<file path="config.mk">
export PLATFORM = ihp-sg13g2
export DESIGN_NAME = div_scheduler
export DESIGN_NICKNAME = d
export VERILOG_FILES = /design/src/rtl/div_scheduler.sv
export SDC_FILE = /design/constraint.sdc
export NUM_CORES = 1
export LEC_CHECK = 0
export BUFFER_PORTS_ARGS = -buffer_cell sg13g2_buf_1
export CAP_MARGIN = 20
export CORE_MARGIN = 25
export CORE_UTILIZATION = 53
export DETAILED_ROUTE_END_ITERATION = 12
export GPL_TIMING_DRIVEN = 1
export PLACE_DENSITY = 0.87
export REMOVE_ABC_BUFFERS = 1
export SLEW_MARGIN = 20
export SYNTH_ARGS = -nofsm -noshare
export SYNTH_HDL_FRONTEND = slang
export SYNTH_SLANG_ARGS = --single-unit
export TNS_END_PERCENT = 10
</file>
<file path="constraint.sdc">
create_clock -name clk -period 2.3 [get_ports clk]
set_input_delay 0.345 -clock clk [delete_from_list [all_inputs] [get_ports clk]]
set_output_delay 0.345 -clock clk [all_outputs]
set_load 0.005 [all_outputs]
</file>
<file path="src/rtl/div_scheduler.sv">
// div_scheduler: two-port round-robin front end for one external 8-bit
// restoring divider. Grants a requesting port, latches its operands, runs
// the divider (held in reset except while BUSY), captures the result and
// pulses the granted port's ack for one cycle.
// Optional feature macro: DIV_ZERO_BYPASS_EN -- when defined, a granted
// request with divisor 0 skips the divider and answers next cycle with
// quo=8'hFF, rem=a, err=1. When undefined, err is tied to 0.
module div_scheduler (
    input  logic       clk,
    input  logic       rst_n,
    input  logic       req0,
    input  logic       req1,
    input  logic [7:0] a0,
    input  logic [7:0] b0,
    input  logic [7:0] a1,
    input  logic [7:0] b1,
    output logic       ack0,
    output logic       ack1,
    output logic [7:0] quo,
    output logic [7:0] rem,
    output logic       err,
    output logic       busy,
    output logic [7:0] div_a,
    output logic [7:0] div_b,
    output logic       div_rst,
    input  logic       div_done,
    input  logic [7:0] div_quo,
    input  logic [7:0] div_rem
);

    typedef enum logic [1:0] {
        IDLE  = 2'd0,
        START = 2'd1,
        BUSY  = 2'd2,
        RESP  = 2'd3
    } state_t;

    state_t     state;
    state_t     state_next;
    logic       port;
    logic       last_port;
    logic       grant_valid;
    logic       grant_port;
    logic [7:0] sel_a;
    logic [7:0] sel_b;
    logic       bypass;

    // Arbitration: a lone request wins outright, a tie goes to the port not served last
    always_comb begin
        grant_valid = req0 | req1;
        grant_port  = 1'b0;
        if (req0 && req1) begin
            grant_port = ~last_port;
        end else if (req1) begin
            grant_port = 1'b1;
        end
        sel_a = grant_port ? a1 : a0;
        sel_b = grant_port ? b1 : b0;
    end

`ifdef DIV_ZERO_BYPASS_EN
    assign bypass = grant_valid && (sel_b == 8'd0);

    // Divide-by-zero flag is decided at grant time and held through the response
    always_ff @(posedge clk) begin
        if (!rst_n) begin
            err <= 1'b0;
        end else if (state == IDLE && grant_valid) begin
            err <= (sel_b == 8'd0);
        end
    end
`else
    assign bypass = 1'b0;
    assign err    = 1'b0;
`endif

    // State register
    always_ff @(posedge clk) begin
        if (!rst_n) begin
            state <= IDLE;
        end else begin
            state <= state_next;
        end
    end

    // Next-state logic and state-decoded outputs
    always_comb begin
        state_next = state;
        ack0       = 1'b0;
        ack1       = 1'b0;
        busy       = (state != IDLE);
        div_rst    = (state != BUSY);
        case (state)
            IDLE: begin
                if (grant_valid) begin
                    state_next = bypass ? RESP : START;
                end
            end
            START: begin
                state_next = BUSY;
            end
            BUSY: begin
                if (div_done) begin
                    state_next = RESP;
                end
            end
            RESP: begin
                ack0       = (port == 1'b0);
                ack1       = (port == 1'b1);
                state_next = IDLE;
            end
            default: begin
                state_next = IDLE;
            end
        endcase
    end

    // Datapath: operand latch at grant, result capture and pointer update on entry to RESP
    always_ff @(posedge clk) begin
        if (!rst_n) begin
            port      <= 1'b0;
            last_port <= 1'b1;
            div_a     <= 8'd0;
            div_b     <= 8'd0;
            quo       <= 8'd0;
            rem       <= 8'd0;
        end else begin
            case (state)
                IDLE: begin
                    if (grant_valid) begin
                        port  <= grant_port;
                        div_a <= sel_a;
                        div_b <= sel_b;
                        if (bypass) begin
                            quo       <= 8'hFF;
                            rem       <= sel_a;
                            last_port <= grant_port;
                        end
                    end
                end
                BUSY: begin
                    if (div_done) begin
                        quo       <= div_quo;
                        rem       <= div_rem;
                        last_port <= port;
                    end
                end
                default: begin
                end
            endcase
        end
    end

endmodule

</file>
==> flow_summary.toml, run 1 <==
[outcome]
outcome = "complete, no violations"

[drt]
dr_wl_metal4_um = 250
wl_um = 8231
wl_metal2_um = 4822
ant_nets = 0
drc = 0
first_pass_iters = 4
avgViaCountPerCell = 5.290
vias = 1767
post_drt_wl_per_cell_um = 24.64
initialDrtViolationCount = 108
wl_metal3_um = 3158

[finish]
layout_commonest_cell = "buf_1"
fin_cells = 334
final_nets = 385
drive_above_1_share_pct = 6.587
syn2layout_area_growth_pct = 28.22
design_area_um2 = 4509
antenna_cells = 0
layout_common_cells = "buf_1, dfrbpq_1, tiehi"

[die]
pin_count = 90
die_w_um = 131.5
start_util_pct = 54.93
core_area_um2 = 6401
rows = 21
die_height_um = 131.5
nWellTaps = 0
die_area_um2 = 17280

[hold_path]
holdPathEnd = "div_b[3]"
hp-class = "in2reg"
min_from = "b0[3]"
hold_depth = 3

[placement]
dpl.hpwl_um = 6852
dp_slack_ns = 0.9413
place.gp.congestion = 0.5361
dp.cells = 321
postPlaceCellArea_um2 = 4356
portBuffers = 88

[sta]
final_max_slew_viol_count = 0
hold_ws_ns = 0.3002
slew-limit-headroom_pct = 87.23
finalSetupViolCount = 0
setup_tns_ns = 0
drv_fanout = 0
hold_viol_final = 0
fmax_mhz = 798.2
worst_pin_slew_ns = 0.3203
grt_setup_unrepaired = "false"
layout_min_cycle_time_ns = 1.253
layout_setup_ws_ns = 1.047
post-route-period-util_pct = 54.47
clock_skew_ns = 0.006017

[worst_setup_path]
r2r_slack_ns = 1.07
worstSetupEndpointType = "output pin"
crit_top_cell = "buf_1"
cp_slowest_cell = "dfrbpq_1"
cp_slowest_stage_delay_ns = 0.26
r2r_start = "state[1]"
regToRegEndpoint = "rem[3]"
cp-startpoint = "state[1]"
rr_worst_depth = 4
worstPathRequired_ns = 1.96
crit_arrival_ns = 0.91
crit_type = "reg2out"
start_kind = "register"
path_cells = "nor2_2 > inv_2 > buf_1 > buf_1"
critPathMaxFanout = 8

[synth]
synthFlopType = "dfrbpq_1"
avgSynthCellArea_um2 = 18.31
syn_area_um2 = 3516
synth_cell_types = 28
ys_ff_latch = 36
ys_seq_area_share_pct = 50.15
yosysWarnings = 1
syn_inst = 192

[clock_tree]
path_clk_slew_ns = 0.04
clock_latency_ns = 0.22
holdBufCountCts = 0
cts_tree = "built"
post-cts-setup-buffers = 0
root_buffer = "buf_4"
clk_path_buf_depth = 2
htreeDepth = 3
cts_buffers = 9
cts_resized = 0
clock_sinks = 36

[power_and_ir_drop]
ir_drop_v = 0.001968
power.density_nw_per_um2 = 312.8
leakage_nw = 138.8

[global_routing]
antenna_found_initial = 0
use_metal2_pct = 18.92
overflow = 0
grt_busiest_layer = "Metal2"
gr-usage-metal3_pct = 8.810
grt_pass1_wl_um = 12590
grt_pass1_vias = 1871
grt_max_degree = 9
grtUsagemetal4_pct = 0
gr-usage-all-layers_pct = 6.630

[run]
drv_cap = 0
==> worst max-delay path, delay by kind of cell (launching register included) <==
family	cells	cell delay (ns)
buffers and inverters	3	0.33
AND/OR/NAND/NOR	1	0.09
flip-flops	1	0.26
==> power breakdown <==
group | total (mW) | internal (mW) | switching (mW)
clock network | 0.295 | 0.148 | 0.146
registers | 0.925 | 0.907 | 0.0178
logic | 0.191 | 0.0869 | 0.104
total | 1.41 | 1.14 | 0.268
==> metrics by stage <==
stage / power, mW / util, %
floorplan: 1.034 / -
detailed placement: 1.125 / 68.06
finish: 1.410 / 70.44
global route: 1.470 / 70.44
global placement: 1.120 / 68.06
CTS: 1.417 / 70.44
==> metal layers <==
layer	vias up	share of wire, %
Metal5	-	0
Metal1	966	-
Metal3	37	38
Metal2	764	59
Metal4	0	3.0
==> flip-flops by register name (all words and copies together), names as in the netlist <==
signal     flops
div_b          8
rem            8
div_a          8
last_port      1
port           1
quo            8
state          2
==> synth_stat cells, types with 2 or more instances <==
cell type  count  area [um^2]
buf_2         10        90.72
mux2_2         8        159.7
nor2_1         3        21.77
nor2b_1        2        18.14
o21ai_1       18        163.3
a221oi_1      32        464.5
and2_1        33        299.4
inv_2          2        14.52
inv_1         18        97.98
dfrbpq_1      36         1764
buf_1          3        21.77
a21oi_1        2        18.14
mux2_1         8        145.2
nand2b_1       2        18.14
buf_8          2        47.17
==> logic make-up after synthesis <==
group | synth area share (%)
muxes | 8.669
and+or+nand+nor | 12.95
DFF | 50.15
AOI/OAI and AO/OA | 18.37
buffers and inverters | 9.443
other | 0.4128
==> final cells by class <==
| type | count | area, um^2 |
|---|---|---|
| tie cells | 37 | 268.5 |
| fillers | 323 | 1892 |
| clock buffers | 9 | 130.6 |
| inverters | 20 | 112.5 |
| clock inverters | 4 | 21.77 |
| flip-flops and latches | 36 | 1764 |
| multi-input cells | 117 | 1406 |
| repair buffers | 111 | 805.6 |
==> how the worst max path moves through the flow <==
| stage | endpoint | slack, ns | cells past startpoint |
|---|---|---|---|
| 6_report | busy | 1.05 | 4 |
| 3_3_place_gp | div_a[3] | 0.97 | 7 |
| 3_5_place_dp | div_a[6] | 0.94 | 7 |
| 5_1_grt | busy | 0.96 | 4 |
| 4_1_cts | busy | 1.05 | 4 |
| 2_1_floorplan | quo[0] | 0.92 | 3 |
(Power assumes the default switching activity.)
==> run 2, diff against run 1 <==
- CORE_UTILIZATION: 53 -> 45
- PLACE_DENSITY: 0.87 -> 0.78
- clock period: 2.3 -> 1.1 ns (I/O delays scaled with it)
==> flow_summary.toml, run 2 (synthesis results as in run 1) <==
[finish]
design_area_um2 = 4558
antenna_cells = 0
drive_above_1_share_pct = 8.605
layout_common_cells = "buf_1, tiehi, dfrbpq_1"
layout_commonest_cell = "buf_1"
syn2layout_area_growth_pct = 29.62
finalCoreUtilization_pct = 62.39
fin_cells = 337
final_nets = 388

[worst_setup_path]
start_kind = "register"
worstSetupEndpointType = "output pin"
crit_type = "reg2out"
worstPathRequired_ns = 0.94
critPathMaxFanout = 8
crit_arrival_ns = 0.84

[run]
drv_cap = 0

[global_routing]
grt_max_degree = 9
grt_busiest_layer = "Metal2"
use_metal2_pct = 17.30
grt_pass1_wl_um = 12880
grt_pass1_vias = 1840
grtUsagemetal4_pct = 0
overflow = 0
gr-usage-all-layers_pct = 6.160
gr-usage-metal3_pct = 8.374
antenna_found_initial = 0

[clock_tree]
clk_path_buf_depth = 2
root_buffer = "buf_4"
cts_tree = "built"
holdBufCountCts = 0
post-cts-setup-buffers = 0
cts_buffers = 9
htreeDepth = 3
path_clk_slew_ns = 0.04
cts_resized = 0
clock_latency_ns = 0.22
clock_sinks = 36

[power_and_ir_drop]
p_total_mw = 2.959
power.density_nw_per_um2 = 649.2
leakage_nw = 189.6
ir_drop_v = 0.003662

[sta]
grt_setup_unrepaired = "false"
final_max_slew_viol_count = 0
drv_fanout = 0
setup_tns_ns = 0
fmax_mhz = 991.6
slew-limit-headroom_pct = 92.28
post-route-period-util_pct = 91.68
worst_pin_slew_ns = 0.1937
hold_viol_final = 0
finalSetupViolCount = 0
layout_min_cycle_time_ns = 1.008
clock_skew_ns = 0.007849
layout_setup_ws_ns = 0.09157
hold_ws_ns = 0.1201

[drt]
dr_wl_metal4_um = 125
wl_metal3_um = 3327
wl_um = 8653
vias = 1760
first_pass_iters = 4
post_drt_wl_per_cell_um = 25.68
ant_nets = 0
wl_metal2_um = 5201
drc = 0
avgViaCountPerCell = 5.223
initialDrtViolationCount = 141

[placement]
dpl.hpwl_um = 7321
dp.cells = 324
portBuffers = 88
place.gp.congestion = 0.5194
dp_slack_ns = 0.08384
postPlaceCellArea_um2 = 4404

[outcome]
outcome = "complete, no violations"

[die]
rows = 22
die_height_um = 138.4
pin_count = 90
core_area_um2 = 7305
die_area_um2 = 19150
start_util_pct = 48.14
nWellTaps = 0
die_w_um = 138.4

[hold_path]
hp-class = "in2reg"
run 2: cell count changes in the layout (fill, tap and decap cells not counted):
cell      previous run  this run
buf_8                0         1
dfrbpq_2             0         1
buf_1              111       108
dfrbpq_1            36        35
buf_2                0         5
run 2: final cells by class:
cell class / instances / area [um^2]
multi-input combinational: 117 / 1406
clock buffer: 9 / 130.6
clock inverter: 4 / 21.77
sequential: 36 / 1765
inverter: 20 / 112.5
timing repair buffer: 114 / 852.8
tie: 37 / 268.5
fill: 411 / 2747
run 2: final timing paths:
| path | start | to | slack (ns) | depth (start not counted) |
|---|---|---|---|---|
| min reg2reg | div_a[4] | div_a[4] | 0.30 | 2 |
| max | state[0] | busy | 0.09 | 4 |
| max reg2reg | state[0] | rem[5] | 0.11 | 4 |
| min | a0[1] | div_a[1] | 0.12 | 3 |
run 2: per-layer routing:
metal	vias up	share of wire, %
Metal1	967	-
Metal4	0	1.4
Metal2	771	60
Metal5	-	0
Metal3	22	38
run 2: worst max-delay path, stage by stage, from the launching register on:
cell and delay, ns:
dfrbpq_1 0.23, nor2_2 0.12, inv_2 0.07, buf_2 0.12, buf_1 0.09
run 2: report_power, final:
part           switching (mW)  internal, mW  total [mW]
combinational           0.219         0.190       0.409
sequential             0.0363          1.90        1.93
clock                   0.306         0.310       0.617
total                   0.562          2.40        2.96
==> run 3, diff against run 2 <==
--- a/constraint.sdc
+++ b/constraint.sdc
@@ -3,2 +3,2 @@
 set_output_delay 0.165 -clock clk [all_outputs]
-set_load 0.005 [all_outputs]
+set_load 0.05 [all_outputs]
==> flow_summary.toml, run 3 (synthesis results as in run 1) <==
[outcome]
outcome = "complete, no violations"

[sta]
fmax_mhz = 961.9
clock_skew_ns = 0.005570
hold_viol_final = 0
slew-limit-headroom_pct = 89.95
drv_fanout = 0
final_max_slew_viol_count = 0
layout_min_cycle_time_ns = 1.040
layout_setup_ws_ns = 0.06037
finalSetupViolCount = 0
post-route-period-util_pct = 94.51
worst_pin_slew_ns = 0.2519

[power_and_ir_drop]
p_total_mw = 3.144
pwr-share-clk_pct = 19.8
p_sw_mw = 0.7365
p_comb_share_pct = 18.9
p_int_mw = 2.407
power.density_nw_per_um2 = 687.3
p_seq_share_pct = 61.4
leakage_nw = 186.2
ir_drop_v = 0.004968
swShare_pct = 23.43

[die]
die_height_um = 138.4
nWellTaps = 0
rows = 22
core_area_um2 = 7305
start_util_pct = 48.14
die_area_um2 = 19150
pin_count = 90
die_w_um = 138.4

[global_routing]
grt_max_degree = 9
grt_pass1_vias = 1853
overflow = 0
grt_pass1_wl_um = 13200
antenna_found_initial = 0
gr-usage-all-layers_pct = 6.211

[worst_setup_path]
start_kind = "register"
crit_type = "reg2out"
critPathMaxFanout = 8
crit_arrival_ns = 0.87
worstPathRequired_ns = 0.94
worstSetupEndpointType = "output pin"

[clock_tree]
path_clk_slew_ns = 0.05
clock_sinks = 36
clock_latency_ns = 0.22
cts_buffers = 9
post-cts-setup-buffers = 0
htreeDepth = 3
root_buffer = "buf_4"
clk_path_buf_depth = 2
cts_tree = "built"

[placement]
dpl.hpwl_um = 7169
dp_slack_ns = 0.07934
portBuffers = 88
place.gp.congestion = 0.5206

[drt]
vias = 1789
wl_um = 8544
first_pass_iters = 4
drc = 0
avgViaCountPerCell = 5.309
wl_metal3_um = 3167
wl_metal2_um = 5158
initialDrtViolationCount = 116
post_drt_wl_per_cell_um = 25.35
ant_nets = 0
dr_wl_metal4_um = 218

[hold_path]
hp-class = "in2reg"

[finish]
layout_commonest_cell = "buf_1"
layout_common_cells = "buf_1, dfrbpq_1, tiehi"
antenna_cells = 0
fillers = 410
final_nets = 388
syn2layout_area_growth_pct = 30.08
drive_above_1_share_pct = 10.39

[run]
drv_cap = 0
[run 3: cell count changes in the layout (fill, tap and decap cells not counted)]
cell and change:
buf_4 +1, dfrbpq_1 +1, buf_1 -7, dfrbpq_2 -1, buf_2 +6
[run 3: power by group through the flow]
stage / combinational, mW / clock [mW] / sequential (mW)
after floorplan: 0.233 / 0 / 2.10
after global placement: 0.586 / 0 / 1.95
after detailed placement: 0.592 / 0 / 1.95
after CTS: 0.594 / 0.635 / 1.93
after global routing: 0.647 / 0.692 / 1.94
final: 0.593 / 0.621 / 1.93
[run 3: layer usage]
layer / track usage (%) / part of all wire, % / up-vias
Metal5: 0 / 0 / -
Metal4: 0 / 2.6 / 0
Metal3: 8.083 / 37 / 50
Metal2: 17.90 / 60 / 768
Metal1: - / - / 971
[run 3: worst paths after layout]
check	startpoint	endpoint	slack, ns	cells after the start
max	state[0]	busy	0.06	4
min	a0[6]	div_a[6]	0.12	3
max reg2reg	state[0]	rem[3]	0.15	4
min reg2reg	div_b[6]	div_b[6]	0.30	2
[run 3: timing repair]
action                     CTS  global route
hold buffers                 0             0
gates resized for setup      0             3
setup endpoints to repair    0             3
[run 3: metrics by stage]
stage	hold slack [ns]	TNS, ns	cells	utilization (%)	area [um^2]
floorplan	0.2304	-3.044	210	-	3551
global placement	0.2928	0	324	60.46	4416
detailed placement	0.2909	0	324	60.46	4416
CTS	0.1095	0	337	62.54	4569
global route	0.1137	-0.005073	337	62.62	4574
finish	0.1165	0	337	62.62	4574
[run 3: layout make-up]
class	instances	area [um^2]	share of cell area [%]
Multi-Input combinational cell	117	1406	30.74
Clock buffer	9	130.6	2.856
Tie cell	37	268.5	5.871
Timing Repair Buffer	114	870.9	19.04
Inverter	20	112.5	2.459
Clock inverter	4	21.77	0.4760
Sequential cell	36	1764	38.56
[run 3: worst max-delay path, stage by stage, from the launching register on]
cell      delay [ns]
dfrbpq_1        0.23
nor2_2          0.12
inv_2           0.06
buf_2           0.13
buf_8           0.11
